===== src/rtl/seg_scan_display.sv =====
// Multiplexed 7-segment driver: a free-running double-dabble converter feeds a scanned digit display.
// Define SEG_LZ_BLANK_EN to build leading-zero blanking; otherwise leading zeros are shown.
module seg_scan_display #(
  parameter int DIGITS   = 4,
  parameter int WIDTH    = 16,
  parameter int DIV_BITS = 16
) (
  input  logic              clk,
  input  logic              rst,
  input  logic [WIDTH-1:0]  in,
  input  logic [DIGITS-1:0] dp_mask,
  output logic [7:0]        out,
  output logic [DIGITS-1:0] sel,
  output logic              overflow,
  output logic [1:0]        dbg_state
);
  localparam int BCD_W = 4 * DIGITS;
  localparam int CNT_W = $clog2(WIDTH + 1);
  localparam int IDX_W = (DIGITS > 1) ? $clog2(DIGITS) : 1;
  localparam logic [IDX_W-1:0] LAST_IDX = IDX_W'(DIGITS - 1);

  function automatic logic [63:0] pow10(input int n);
    logic [63:0] p;
    p = 64'd1;
    for (int i = 0; i < n; i++) p = p * 64'd10;
    return p;
  endfunction

  localparam logic [63:0] LIMIT = pow10(DIGITS) - 64'd1;

  // Segment pattern for bits 6..0 (g..a), active low; non-decimal nibbles are dark.
  function automatic logic [6:0] seg7(input logic [3:0] n);
    case (n)
      4'd0:    return 7'h40;
      4'd1:    return 7'h79;
      4'd2:    return 7'h24;
      4'd3:    return 7'h30;
      4'd4:    return 7'h19;
      4'd5:    return 7'h12;
      4'd6:    return 7'h02;
      4'd7:    return 7'h78;
      4'd8:    return 7'h00;
      4'd9:    return 7'h10;
      default: return 7'h7F;
    endcase
  endfunction

  typedef enum logic [1:0] {
    S_LOAD   = 2'd0,
    S_SHIFT  = 2'd1,
    S_COMMIT = 2'd2
  } state_t;

  state_t              state, state_nxt;
  logic                load_en, shift_en, commit_en;
  logic [WIDTH-1:0]    bin, samp;
  logic [BCD_W-1:0]    bcd, bcd_adj, disp, disp_nxt;
  logic [CNT_W-1:0]    cnt;
  logic                ovf_nxt;
  logic [DIV_BITS-1:0] pre;
  logic                tick;
  logic [IDX_W-1:0]    idx, idx_nxt;
  logic [3:0]          nib;
  logic [6:0]          seg;
  logic [7:0]          out_nxt;
  logic [DIGITS-1:0]   sel_nxt;

  // Converter FSM: state register
  always_ff @(posedge clk or negedge rst) begin
    if (!rst) state <= S_LOAD;
    else      state <= state_nxt;
  end

  // Converter FSM: next state (no idle state, it loops forever)
  always_comb begin
    state_nxt = S_LOAD;
    case (state)
      S_LOAD:   state_nxt = S_SHIFT;
      S_SHIFT:  state_nxt = (cnt == CNT_W'(1)) ? S_COMMIT : S_SHIFT;
      S_COMMIT: state_nxt = S_LOAD;
      default:  state_nxt = S_LOAD;
    endcase
  end

  // Converter FSM: outputs
  always_comb begin
    load_en   = (state == S_LOAD);
    shift_en  = (state == S_SHIFT);
    commit_en = (state == S_COMMIT);
    dbg_state = state;
  end

  always_comb begin
    bcd_adj = bcd;
    for (int k = 0; k < DIGITS; k++) begin
      if (bcd[4*k +: 4] >= 4'd5) bcd_adj[4*k +: 4] = bcd[4*k +: 4] + 4'd3;
    end
  end

  // The top nibble's carry falls off the end of the shift.
  always_ff @(posedge clk or negedge rst) begin
    if (!rst) begin
      bin  <= '0;
      samp <= '0;
      bcd  <= '0;
      cnt  <= '0;
    end else if (load_en) begin
      bin  <= in;
      samp <= in;
      bcd  <= '0;
      cnt  <= CNT_W'(WIDTH);
    end else if (shift_en) begin
      bcd  <= {bcd_adj[BCD_W-2:0], bin[WIDTH-1]};
      bin  <= {bin[WIDTH-2:0], 1'b0};
      cnt  <= cnt - CNT_W'(1);
    end
  end

  always_comb begin
    disp_nxt = commit_en ? bcd : disp;
    ovf_nxt  = commit_en ? (64'(samp) > LIMIT) : overflow;
  end

  always_ff @(posedge clk or negedge rst) begin
    if (!rst) begin
      disp     <= '0;
      overflow <= 1'b0;
    end else begin
      disp     <= disp_nxt;
      overflow <= ovf_nxt;
    end
  end

  assign tick    = &pre;
  assign idx_nxt = !tick ? idx : ((idx == LAST_IDX) ? '0 : idx + IDX_W'(1));
  assign sel_nxt = ~(DIGITS'(1) << idx_nxt);

`ifdef SEG_LZ_BLANK_EN
  logic [DIGITS-1:0] nz_from;
  logic              nz_run;

  // nz_from[k]: some digit at position k or above is non-zero
  always_comb begin
    nz_run  = 1'b0;
    nz_from = '0;
    for (int k = DIGITS - 1; k >= 0; k--) begin
      nz_run     = nz_run | (disp_nxt[4*k +: 4] != 4'd0);
      nz_from[k] = nz_run;
    end
  end
`endif

  // Built from next-cycle index/display so a COMMIT on a tick edge shows the new value.
  always_comb begin
    nib = disp_nxt[{idx_nxt, 2'b00} +: 4];
    seg = seg7(nib);
`ifdef SEG_LZ_BLANK_EN
    if ((idx_nxt != '0) && !nz_from[idx_nxt]) seg = 7'h7F;
`endif
    out_nxt = ovf_nxt ? 8'hBF : {~dp_mask[idx_nxt], seg};
  end

  always_ff @(posedge clk or negedge rst) begin
    if (!rst) begin
      pre <= '0;
      idx <= '0;
      sel <= ~DIGITS'(1);
      out <= 8'hFF;
    end else begin
      pre <= pre + DIV_BITS'(1);
      idx <= idx_nxt;
      if (tick) begin
        sel <= sel_nxt;
        out <= out_nxt;
      end
    end
  end

endmodule


===== config.mk =====
export PLATFORM = ihp-sg13g2
export DESIGN_NAME = seg_scan_display
export DESIGN_NICKNAME = d
export VERILOG_FILES = /design/src/rtl/seg_scan_display.sv
export SDC_FILE = /design/constraint.sdc
export NUM_CORES = 1
export LEC_CHECK = 0
export BUFFER_PORTS_ARGS = -buffer_cell sg13g2_buf_4
export CORE_UTILIZATION = 40
export DETAILED_ROUTE_END_ITERATION = 6
export SLEW_MARGIN = 40
export SYNTH_ARGS = -nofsm -noshare
export SYNTH_HDL_FRONTEND = slang
export SYNTH_SLANG_ARGS = --single-unit

===== constraint.sdc =====
create_clock -name clk -period 3.3 [get_ports clk]
set_input_delay 0 -clock clk [delete_from_list [all_inputs] [get_ports clk]]
set_output_delay 0 -clock clk [all_outputs]
set_load 0.005 [all_outputs]

[After elaboration in Yosys (flattened, before gate mapping)]
Memory sizes are Yosys's and may differ from the RTL's.
Index checks and enable logic that the tools add are counted.
Storage, ports and cells
  output and inout bits: 15
  memory bits (read-only): 112
  register bits after elaboration: 102
  input bits: 22
  memories: 1
Cells by class
  magnitude comparators: 6
  muxes and demuxes: 19
  reductions and logical operators: 3
  add/subtract/negate cells: 7
  shift-type cells: 2
  eq/ne operators: 4
  bitwise operators: 2
Memories
  (no name shown): words 16, bits a word 7, read ports 1, clocked after memory_dff 0, write ports 0, RTL line 33  | case (n)
Operators with widths (count)
  two-way mux 16 bit: 5
  adder 16 x 1 -> 16 bit, second input constant: 1
  greater-or-equal comparator 4 x 3 -> 1 bit, second input constant: 4
  > comparator 16 x 14 -> 1 bit, second input constant: 1
  AND reduction 16 bit: 1
  indexed part select 16 x 5 -> 4 bit: 1
  adder 4 x 2 -> 4 bit, second input constant: 3
  two-way mux 4 bit: 3
  two-way mux 5 bit: 2
  two-way mux 8 bit: 1
  two-way mux 2 bit: 3
  == test 5 x 1 -> 1 bit, second input constant: 1
  subtractor 5 x 1 -> 5 bit, second input constant: 1
  == test 2 bit, second input constant: 2
  NOT 4 bit: 1
  case mux 2 bit (2 select lines): 1
  << shifter 1 x 2 -> 4 bit, first input constant: 1
  adder 3 x 2 -> 3 bit, second input constant: 1
  less-than comparator 2 x 3 -> 1 bit, second input constant: 1
  two-way mux 3 bit: 1
  adder 2 x 1 -> 2 bit, second input constant: 1
  binary-select mux 1 bit (select 2 bit): 1
  == test 2 x 1 -> 1 bit, second input constant: 1
  zero test 2 bit: 1
  other kinds (3): 4

[Logic depth before layout (Yosys ltp)]
Gate-level depths: netlist of the first run.
  depth in word-level cells: 7
  depth in mapped cells: 12

[Least setup slack after synthesis of the first run]
OpenSTA, ideal clock, no wires.
  kind: register to register
  from: register pre[0]
  to: register out[0]
  arrival time: 1.481 ns
  setup time: 0.123 ns
  slack: 1.696 ns
  buffers on the path: 4
  stages on the path, launching flop included: 13
  cell sequence: dfrbpq_1 -> buf_8 -> nand4_1 -> or4_1 -> buf_1 -> buf_8 -> nor3_1 -> nor4_2 -> nand2_1 -> buf_4 -> mux2_1 -> a22oi_1 -> o21ai_1
On the way
  word-level cells in the longest chain between the ends: 5
RTL lines
  from (decl): RTL line 60  | logic [DIV_BITS-1:0] pre;
  from (signal assigned): RTL line 170  | pre <= pre + DIV_BITS'(1);
  AND reduction 16 bit (*): RTL line 134  | assign tick = &pre;
  two-way mux 2 bit: RTL line 135  | assign idx_nxt = !tick ? idx : ((idx == LAST_IDX) ? '0 : idx + IDX_W'(1));
  indexed part select 16 x 5 -> 4 bit: RTL line 155  | nib = disp_nxt[{idx_nxt, 2'b00} +: 4];
  memory read (16 x 7 bit)
  two-way mux 8 bit: RTL line 160  | out_nxt = ovf_nxt ? 8'hBF : {~dp_mask[idx_nxt], seg};
  to (signal assigned): RTL line 174  | out <= out_nxt;
  to (decl): RTL line 12  | output logic [7:0] out,
Every way passes the cells marked *; elsewhere a longest branch is shown, timed or not.
A chain may end at the register's enable or synchronous reset.

[Worst setup path after layout of the first run]
Ends and elaborated chain as after synthesis.

==> summary.txt, run 1 <==
Logic synthesis
  • Synth Net Count: approximately 540
  • Sequential share of the synthesized area: approximately 52%
  • Syn_area_per_cell: approximately 18 um2
  • Yosys reg bits: slightly below 100
  • Yosys warns: 1
  • Post-synthesis xor/xnor area fraction: 3.12%
  • Compound-gate portion of the synthesized area: 10.4%
  • Largest family of logic cells by synthesized area: simple AND/OR/NAND/NOR gates
  • Post-synthesis mux area share: between 8 and 9%
  • Distinct cells, synth: 39
  • Post-synth top area share: ~52%
  • Synthesized area: 9310 um2
  • Post-synthesis cell count: between 500 and 600
  • Leading post-synthesis cells by cell area: dfrbpq_1, mux2_1, o21ai_1, a22oi_1, nand2_1
  • Simple-gate portion of the synthesized area: between 10% and 20%
  • Yosys top cell by area: dfrbpq_1

Floorplanning
  • Core box area: approximately 22000 um2
  • I/O pins: 37
  • Die ar.: roughly 35000 um2
  • Starting density of the core: about 41%
  • Die Y-Extent: ~190 um
  • Well-Tap Cells: 0
  • Row Count: 39
  • Die width: ~190 um

Placed design
  • Port bufs: 36
  • Placed Area: approximately 9500 um2
  • Gpl congestion: 0.504
  • Hpwl dp: approximately 11000 um

STA
  • Final max-slew violation count: 0
  • Final setup vio count: 0
  • Peak Freq: between 0.4 and 0.5 GHz
  • Period utilisation layout: between 60 and 70%
  • Setup Skew: roughly 0.0039 ns
  • Final Hold Fails: 0
  • Final min period: approximately 2.1 ns
  • Max-fanout violation count: 1
  • Unrepaired setup endpoints after global routing: false
  • Hold slack: 0.0782 ns
  • Setup TNS Final: 0 ns
  • Slew @ Worst Pin: 0.407 ns
  • Max_slew headroom: a little over four fifths

Critical path
  • CP Capture Type: register
  • Worst R2R Setup Slack: roughly 1.2 ns
  • Origin of the critical flop-to-flop path: pre[0]$_DFF_PN0_
  • Largest stage delay on the critical path: between 0.3 and 0.4 ns
  • Setup Crit Path Kind: reg -> reg
  • RR Endpoint: out[0]$_DFFE_PN1P_
  • Critical Path RT: between 3 and 4 ns
  • Crit path launch type: register
  • CP Launch Point: pre[0]$_DFF_PN0_
  • R2R depth: 10
  • Worst-path cell chain: nand4_1 -> nor4_2 -> buf_1 -> nor3_1 -> nor4_2 -> nand2_1 -> buf_1 -> mux2_1 -> a22oi_1 -> o21ai_1
  • Worst Setup EP: out[0]$_DFFE_PN1P_
  • Slowest-stage cell, CP: nor4_2
  • CP Max Fanout: 8
  • WP data arrival: between 2 and 2.5 ns

Detailed routing
  • Initial DRT Pass Iterations: 4
  • DRT iter0 DRCs: 200
  • Via Count: between 3000 and 4000
  • Vias per cell: 6.21
  • Total Routed Length: approximately 14000 um
  • Wire per inst: approximately 24 um
  • Metal4 routed WL: 202 um
  • Antenna-violating nets left: 0
  • Metal3 WL: around 6300 um
  • DRC Markers: 0
  • Metal2 WL: 7850 um

Global routing
  • Global-route wire length before repair: between 20000 and 25000 um
  • GR Util All Layers: about 5.7%
  • Initial antenna violation count: 0
  • Largest net degree at the start of global routing: 17
  • Grt ovf: 0
  • Vias in the first global route: 3870

CTS
  • Clk Latency, worst-skew pair: roughly 0.30 ns
  • CTS root buf: buf_8
  • Longest Clk Path Bufs: 2
  • Setup Fix Bufs, Post-CTS: 0
  • CTS sink cnt: 98
  • Total CTS buffers: 17
  • CTS tree: done
  • H-tree depth: 4
  • Clock transition at the registers of the reported paths: approximately 0.03 ns

Pwr
  • Lkg Pwr: 808 nW
  • PwrDens: approximately 320 nW/um2
  • Maximum vdd drop: approximately 0.0037 V
  • Power Total: roughly 3.4 mW

Final layout
  • Fillers: approximately 1300
  • Final instance area: around 11000 um2
  • Antenna cell count: 0
  • Area Overhead vs Synth: 14.4%
  • Share of cells above drive strength 1: about an eighth
  • Post-layout util: a little under half
  • Fin nets: between 600 and 700

Run status
  • Status: finished with violations
  • Violated checks: max-fanout violations

Min path
  • Hold Crit Class: in -> reg

Run
  • Maxcap violations: 0
critical path: cells and delay by family (launching register included):
family                 cells  cell delay, ns
AND/OR/NAND/NOR            5            0.98
buffers and inverters      2            0.43
flip-flops                 1            0.24
multiplexers               1            0.16
AO/OA/AOI/OAI              2            0.15
worst min-delay path by stage:
stage	from	to	cells after the start
finish	dp_mask[0]	out[7]$_DFFE_PN1P_	4
global route	dp_mask[3]	out[7]$_DFFE_PN1P_	4
CTS	dp_mask[3]	out[7]$_DFFE_PN1P_	4
detailed placement	in[0]	bin[0]$_DFFE_PN0P_	3
global placement	in[0]	bin[0]$_DFFE_PN0P_	3
floorplan	rst	bcd[0]$_DFFE_PN0P_	0
logic make-up (layout without fill, tap and decap cells):
kind of cell,Yosys count,after routing
simple gates,171,171
compound gates,99,99
flops,98,98
buf+inv,87,166
mux,38,38
xor+xnor,20,20
what timing repair did:
item | in CTS | in global routing
hold endpoints to repair | 32 | 0
endpoints found under the setup margin | 0 | 0
gates resized for setup | 0 | 0
hold buffers | 17 | 0
cell usage in the layout (no fill, tap or decap), types with 2 or more instances in the layout:
cell type and instances:
nand2b_2 2, nor4_2 5, buf_16 16, nor3_2 4, mux2_1 30, or3_1 2
nand2_1 40, nand4_1 9, nand3_1 9, mux4_1 5, nand2_2 3, buf_1 43
nand2b_1 15, buf_4 36, dlygate4sd3_1 17, dfrbpq_1 98, and4_1 2, o21ai_1 48
nor2_1 19, inv_1 50, nor4_1 2, a22oi_1 27, a21o_1 4, xnor2_1 13
mux2_2 3, buf_2 3, and2_1 5, nor2b_1 19, or2_1 2, nand3b_1 8
xor2_1 7, a21oi_1 19, nor3_1 20
registers in the layout, indices dropped and copies added (netlist names):
signal	cells
pre	16
samp	12
bcd	16
sel	4
dbg_state	2
overflow	1
bin	16
disp	16
cnt	5
idx	2
out	8
synth_stat cells, drive strengths merged:
master  number
nand2b      17
mux4         5
mux2        33
nor3        24
buf         51
a21oi       20
inv         36
or4          1
or2          3
xor2         7
nand4        9
and4         2
nand3b       8
nor2        19
and3         2
nand3        9
and2         6
nand2       43
xnor2       13
nor4         7
dfrbpq      98
a22oi       27
nor2b       19
o21ai       48
a21o         4
or3          2
power breakdown:
part / total, mW / internal [mW] / switching [mW]
Combinational: 0.448 / 0.236 / 0.212
Clock: 1.09 / 0.738 / 0.353
Sequential: 1.91 / 1.81 / 0.100
Total: 3.45 / 2.78 / 0.664
per-layer routing:
| metal | up-vias | global-route usage, % | share of wire [%] |
|---|---|---|---|
| Metal5 | - | 0 | 0 |
| Metal3 | 49 | 8.81 | 44 |
| Metal1 | 1975 | - | - |
| Metal4 | 0 | 0 | 1.4 |
| Metal2 | 1654 | 14.7 | 55 |
final cells by class:
| class | instances | area [um2] | share of cell area, % |
|---|---|---|---|
| Sequential cell | 98 | 4800 | 45.1 |
| Inverter | 36 | 196 | 1.84 |
| Clock buffer | 17 | 749 | 7.04 |
| Clock inverter | 14 | 76.2 | 0.716 |
| Multi-Input combinational cell | 328 | 3690 | 34.6 |
| Timing Repair Buffer | 99 | 1140 | 10.7 |
per-stage QoR:
stage	instances	setup slack [ns]
floorplan	513	1.70
global placement	544	1.30
detailed placement	544	1.22
CTS	592	1.22
global route	592	1.03
finish	592	1.23
Note: power is estimated with default switching activity, not from simulation.
==> run 2: changes to the inputs <==
==> constraint.sdc (replaced) <==
create_clock -name clk -period 2 [get_ports clk]
set_input_delay 0 -clock clk [delete_from_list [all_inputs] [get_ports clk]]
set_output_delay 0 -clock clk [all_outputs]
set_load 0.005 [all_outputs]
==> summary.txt, run 2 (synthesis gave the netlist of run 1 again) <==
STA
  • Final setup vio count: 0
  • Slew @ Worst Pin: 0.399 ns
  • Final min period: between 1.5 and 2 ns
  • Period utilisation layout: between 90% and 100%
  • Peak Freq: 0.548 GHz
  • Setup TNS Final: 0 ns
  • Max-fanout violation count: 1
  • Hold slack: 0.0662 ns
  • Final max-slew violation count: 0
  • Final WS setup: roughly 0.18 ns
  • Setup Skew: 0.00501 ns
  • Max_slew headroom: a little over four fifths
  • Final Hold Fails: 0

Run status
  • Status: finished with violations
  • Violated checks: max-fanout violations

Floorplanning
  • Die width: between 150 and 200 um
  • Row Count: 39
  • Starting density of the core: between 40 and 50%
  • Core box area: 22400 um2
  • Die Y-Extent: 188 um
  • Die ar.: around 35000 um2
  • I/O pins: 37
  • Well-Tap Cells: 0

CTS
  • CTS sink cnt: between 90 and 100
  • Clock transition at the registers of the reported paths: around 0.030 ns
  • H-tree depth: 4
  • Number of gates resized after cts: 0
  • CTS root buf: buf_8
  • Total CTS buffers: 17
  • CTS tree: done
  • Longest Clk Path Bufs: 2
  • Clk Latency, worst-skew pair: 0.30 ns

Final layout
  • Post-layout util: between 40% and 50%
  • Register area: 4800 um2
  • Final instance area: ~11000 um2
  • Multi-input gate area in the final layout: 3690 um2
  • Fin nets: between 600 and 700
  • Area Overhead vs Synth: 15.2%
  • Post-Layout Cell Count: approximately 600
  • Share of cells above drive strength 1: roughly 13%
  • Fillers: between 1000 and 1500
  • Antenna cell count: 0
  • Most common cell after layout, fill and taps aside: dfrbpq_1
  • Most frequent cells in the layout: dfrbpq_1, buf_1, inv_1

Pwr
  • Net Sw Frac: about a fifth
  • Clk pwr share: about a third
  • Sequential share of power: 55.0%
  • Power Total: between 5 and 6 mW
  • Maximum vdd drop: 0.00610 V
  • Internal: roughly 4.6 mW
  • Psw: approximately 1.1 mW
  • PwrDens: ~530 nW/um2
  • Lkg Pwr: between 800 and 900 nW
  • Comb pwr share: 13.1%

Critical path
  • RR Endpoint: out[1]$_DFFE_PN1P_
  • CP Capture Type: register
  • Crit path launch type: register
  • CP Max Fanout: 8
  • WP data arrival: 1.99 ns
  • Origin of the critical flop-to-flop path: pre[4]$_DFF_PN0_
  • Critical Path RT: around 2.2 ns
  • R2R depth: 11
  • Setup Crit Path Kind: reg -> reg
  • Worst R2R Setup Slack: 0.18 ns
  • CP Launch Point: pre[4]$_DFF_PN0_

Placed design
  • DP Cell Count: roughly 550
  • Hpwl dp: 10800 um
  • Placed Area: approximately 9600 um2
  • Pre-CTS setup slack: 0.162 ns
  • Gpl congestion: approximately 0.5
  • Port bufs: 36

Min path
  • Hold Crit Class: in -> reg
  • Worst Hold Path Cells: 4
  • Hold path start: dp_mask[0]
  • End of the worst hold path: out[7]$_DFFE_PN1P_

Detailed routing
  • DRC Markers: 0
  • Antenna-violating nets left: 0
  • Wire per inst: between 20 and 25 um
  • Metal2 WL: approximately 8000 um
  • Total Routed Length: approximately 15000 um
  • Metal4 routed WL: ~340 um
  • Metal3 WL: 6340 um
  • Vias per cell: approximately 6.3
  • DRT iter0 DRCs: approximately 160
  • Initial DRT Pass Iterations: 4
  • Via Count: about 3800

Global routing
  • Grt ovf: 0
  • Initial antenna violation count: 0
  • GR Util All Layers: ~5.9%
  • Largest net degree at the start of global routing: 17
  • Vias in the first global route: roughly 3900
  • Global-route wire length before repair: about 25000 um

Run
  • Maxcap violations: 0
## run 2: area by class of cell
type / count / area share (%)
flip-flops and latches: 98 / 44.8
multi-input cells: 328 / 34.4
repair buffers: 108 / 11.3
clock buffers: 17 / 6.99
inverters: 36 / 1.83
clock inverters: 14 / 0.711
## run 2: worst max path at each step
stage                     cells past startpoint  slack, ns                 end
after floorplan                              12       0.40  out[0]$_DFFE_PN1P_
after global placement                       10       0.23  out[3]$_DFFE_PN1P_
after detailed placement                     10       0.16  out[1]$_DFFE_PN1P_
after CTS                                    10       0.15  out[1]$_DFFE_PN1P_
after global routing                         11      -0.02  out[1]$_DFFE_PN1P_
final                                        11       0.18  out[1]$_DFFE_PN1P_
## run 2: timing repair
action / in CTS / in global routing
setup endpoints to repair: 0 / 6
hold endpoints to repair: 28 / 0
hold buffers: 17 / 0
setup buffers: 0 / 2
## run 2: per-layer routing
| layer | vias to the layer above | GRT usage [%] | share of wire (%) |
|---|---|---|---|
| Metal1 | 1993 | - | - |
| Metal2 | 1700 | 15.1 | 54 |
| Metal3 | 72 | 9.11 | 43 |
| Metal5 | - | 0 | 0 |
| Metal4 | 0 | 0.0126 | 2.3 |
## run 2: power by group through the flow
stage | Sequential (mW) | Clock [mW] | Combinational, mW
floorplan | 3.04 | 0 | 0.735
global placement | 3.15 | 0 | 0.689
detailed placement | 3.17 | 0 | 0.713
CTS | 3.14 | 1.86 | 0.744
global route | 3.17 | 1.94 | 0.841
finish | 3.14 | 1.82 | 0.748
## run 2: worst max-delay path, stage by stage, from the launching register on
cell and delay [ns]:
dfrbpq_1 0.23, nand4_1 0.12, buf_2 0.11, or4_1 0.29
buf_1 0.19, nor3_1 0.16, nor4_2 0.06, nand2_1 0.08
buf_1 0.15, a21o_1 0.14, a22oi_1 0.08, o21ai_1 0.09
==> run 3: changes to the inputs <==
--- a/config.mk
+++ b/config.mk
@@ -8,6 +8,7 @@
 export BUFFER_PORTS_ARGS = -buffer_cell sg13g2_buf_4
 export CORE_UTILIZATION = 40
 export DETAILED_ROUTE_END_ITERATION = 6
+export RECOVER_POWER = 50
 export SLEW_MARGIN = 40
 export SYNTH_ARGS = -nofsm -noshare
 export SYNTH_HDL_FRONTEND = slang
==> summary.txt, run 3 (synthesis gave the netlist of run 1 again) <==
Final layout
  • Fin nets: 611
  • Final instance area: between 10000 and 15000 um2
  • Antenna cell count: 0
  • Register area: between 4000 and 5000 um2
  • Multi-input gate area in the final layout: roughly 3700 um2
  • Share of cells above drive strength 1: just over 10%
  • Most common cell after layout, fill and taps aside: dfrbpq_1
  • Area Overhead vs Synth: 15.1%
  • Fillers: around 1300
  • Most frequent cells in the layout: dfrbpq_1, buf_1, inv_1

CTS
  • CTS root buf: buf_8
  • CTS sink cnt: around 100
  • Longest Clk Path Bufs: 2
  • H-tree depth: 4
  • CTS tree: done
  • Clock transition at the registers of the reported paths: 0.03 ns
  • Clk Latency, worst-skew pair: ~0.30 ns
  • Number of gates resized after cts: 0
  • Total CTS buffers: 17

Detailed routing
  • Antenna-violating nets left: 0
  • DRC Markers: 0
  • Wire per inst: 24.3 um
  • Via Count: about 3800
  • Vias per cell: 6.26
  • Initial DRT Pass Iterations: 4
  • Total Routed Length: roughly 15000 um
  • DRT iter0 DRCs: 157

Critical path
  • Worst-path cell chain: nand4_1 -> buf_2 -> or4_1 -> buf_1 -> nor3_1 -> nor4_2 -> nand2_1 -> buf_1 -> a21o_1 -> a22oi_1 -> o21ai_1
  • Worst path top cell family by delay: simple AND/OR/NAND/NOR gates
  • Setup Crit Path Kind: reg -> reg
  • CP Max Fanout: 8
  • CP Capture Type: register
  • Crit path buffers/inverters: 3
  • WP data arrival: slightly below 2 ns
  • Largest stage delay on the critical path: approximately 0.29 ns
  • Crit path launch type: register
  • CP dominant cell by count: buf_1
  • Slowest-stage cell, CP: or4_1
  • Critical Path RT: about 2.2 ns

STA
  • Peak Freq: approximately 0.55 GHz
  • Period utilisation layout: 91.0%
  • Slew @ Worst Pin: 0.399 ns
  • Final setup vio count: 0
  • Hold slack: about 0.066 ns
  • Final WS setup: roughly 0.18 ns
  • Max_slew headroom: roughly 84%
  • Setup Skew: roughly 0.0048 ns
  • Final Hold Fails: 0
  • Final max-slew violation count: 0
  • Max-fanout violation count: 1
  • Final min period: between 1.5 and 2 ns

Global routing
  • Vias in the first global route: a little under 4000
  • Initial antenna violation count: 0
  • Largest net degree at the start of global routing: 17
  • Global-route wire length before repair: 24600 um
  • GR Util All Layers: around 6%
  • Grt ovf: 0

Pwr
  • Lkg Pwr: roughly 800 nW
  • Maximum vdd drop: slightly above 0.006 V
  • PwrDens: ~530 nW/um2

Floorplanning
  • Die ar.: about 35000 um2
  • Starting density of the core: 41.5%
  • Well-Tap Cells: 0
  • Die Y-Extent: ~190 um
  • I/O pins: 37
  • Row Count: 39
  • Die width: approximately 190 um
  • Core box area: between 20000 and 25000 um2

Run
  • Maxcap violations: 0

Placed design
  • Placed Area: approximately 9600 um2
  • Pre-CTS setup slack: between 0.15 and 0.2 ns
  • Gpl congestion: approximately 0.5
  • Hpwl dp: ~11000 um
  • Port bufs: 36

Run status
  • Status: finished with violations
  • Violated checks: max-fanout violations

Min path
  • Hold Crit Class: in -> reg
[run 3: changes by cell type in the layout (fill, tap and decap cells not counted), sizes merged]
| cell | delta |
|---|---|
| buf | -13 |
| dlygate4sd2 | +13 |
[run 3: worst paths after layout]
path | slack [ns] | end | start | cells past startpoint
max | 0.18 | out[1]$_DFFE_PN1P_ | pre[4]$_DFF_PN0_ | 11
min | 0.07 | out[7]$_DFFE_PN1P_ | dp_mask[0] | 4
max reg2reg | 0.18 | out[1]$_DFFE_PN1P_ | pre[4]$_DFF_PN0_ | 11
min reg2reg | 0.28 | out[2]$_DFFE_PN1P_ | out[2]$_DFFE_PN1P_ | 2
max in group asynchronous | 0.91 | sel[3]$_DFFE_PN1P_ | rst | 5
min in group asynchronous | 0.33 | bin[13]$_DFFE_PN0P_ | rst | 2
[run 3: timing repair]
action / 4_1_cts / 5_1_grt
setup buffers: 0 / 2
endpoints found under the hold margin: 28 / 0
hold buffers: 17 / 0
setup endpoints to repair: 0 / 6
[run 3: per-layer routing]
layer   track usage (%)  wire length, um
Metal2             15.1             7960
Metal3             9.11             6320
Metal4           0.0126              343
Metal5                0                0
[run 3: per-stage QoR]
stage	cells	TNS, ns	utilization [%]	power (mW)
global placement	551	0	42.8	3.84
global route	601	-0.0203	47.7	5.95
CTS	599	0	47.7	5.75
finish	601	0	47.7	5.71
floorplan	513	0	-	3.77
detailed placement	551	0	42.8	3.88
[run 3: layout make-up]
class / instances / share of cell area (%)
sequential: 98 / 44.8
multi-input combinational: 328 / 34.5
timing repair buffer: 108 / 11.2
clock buffer: 17 / 7.00
inverter: 36 / 1.83
clock inverter: 14 / 0.712
[run 3: worst min-delay path: cells and delay by family]
| family | cells | cell delay (ns) |
|---|---|---|
| muxes | 1 | 0.16 |
| buffers and inverters | 2 | 0.10 |
| AOI/OAI and AO/OA | 1 | 0.05 |
[run 3: power breakdown]
group	switching (mW)	internal [mW]	total, mW
registers	0.163	2.98	3.14
clock network	0.604	1.22	1.82
logic	0.357	0.389	0.747
total	1.12	4.59	5.71
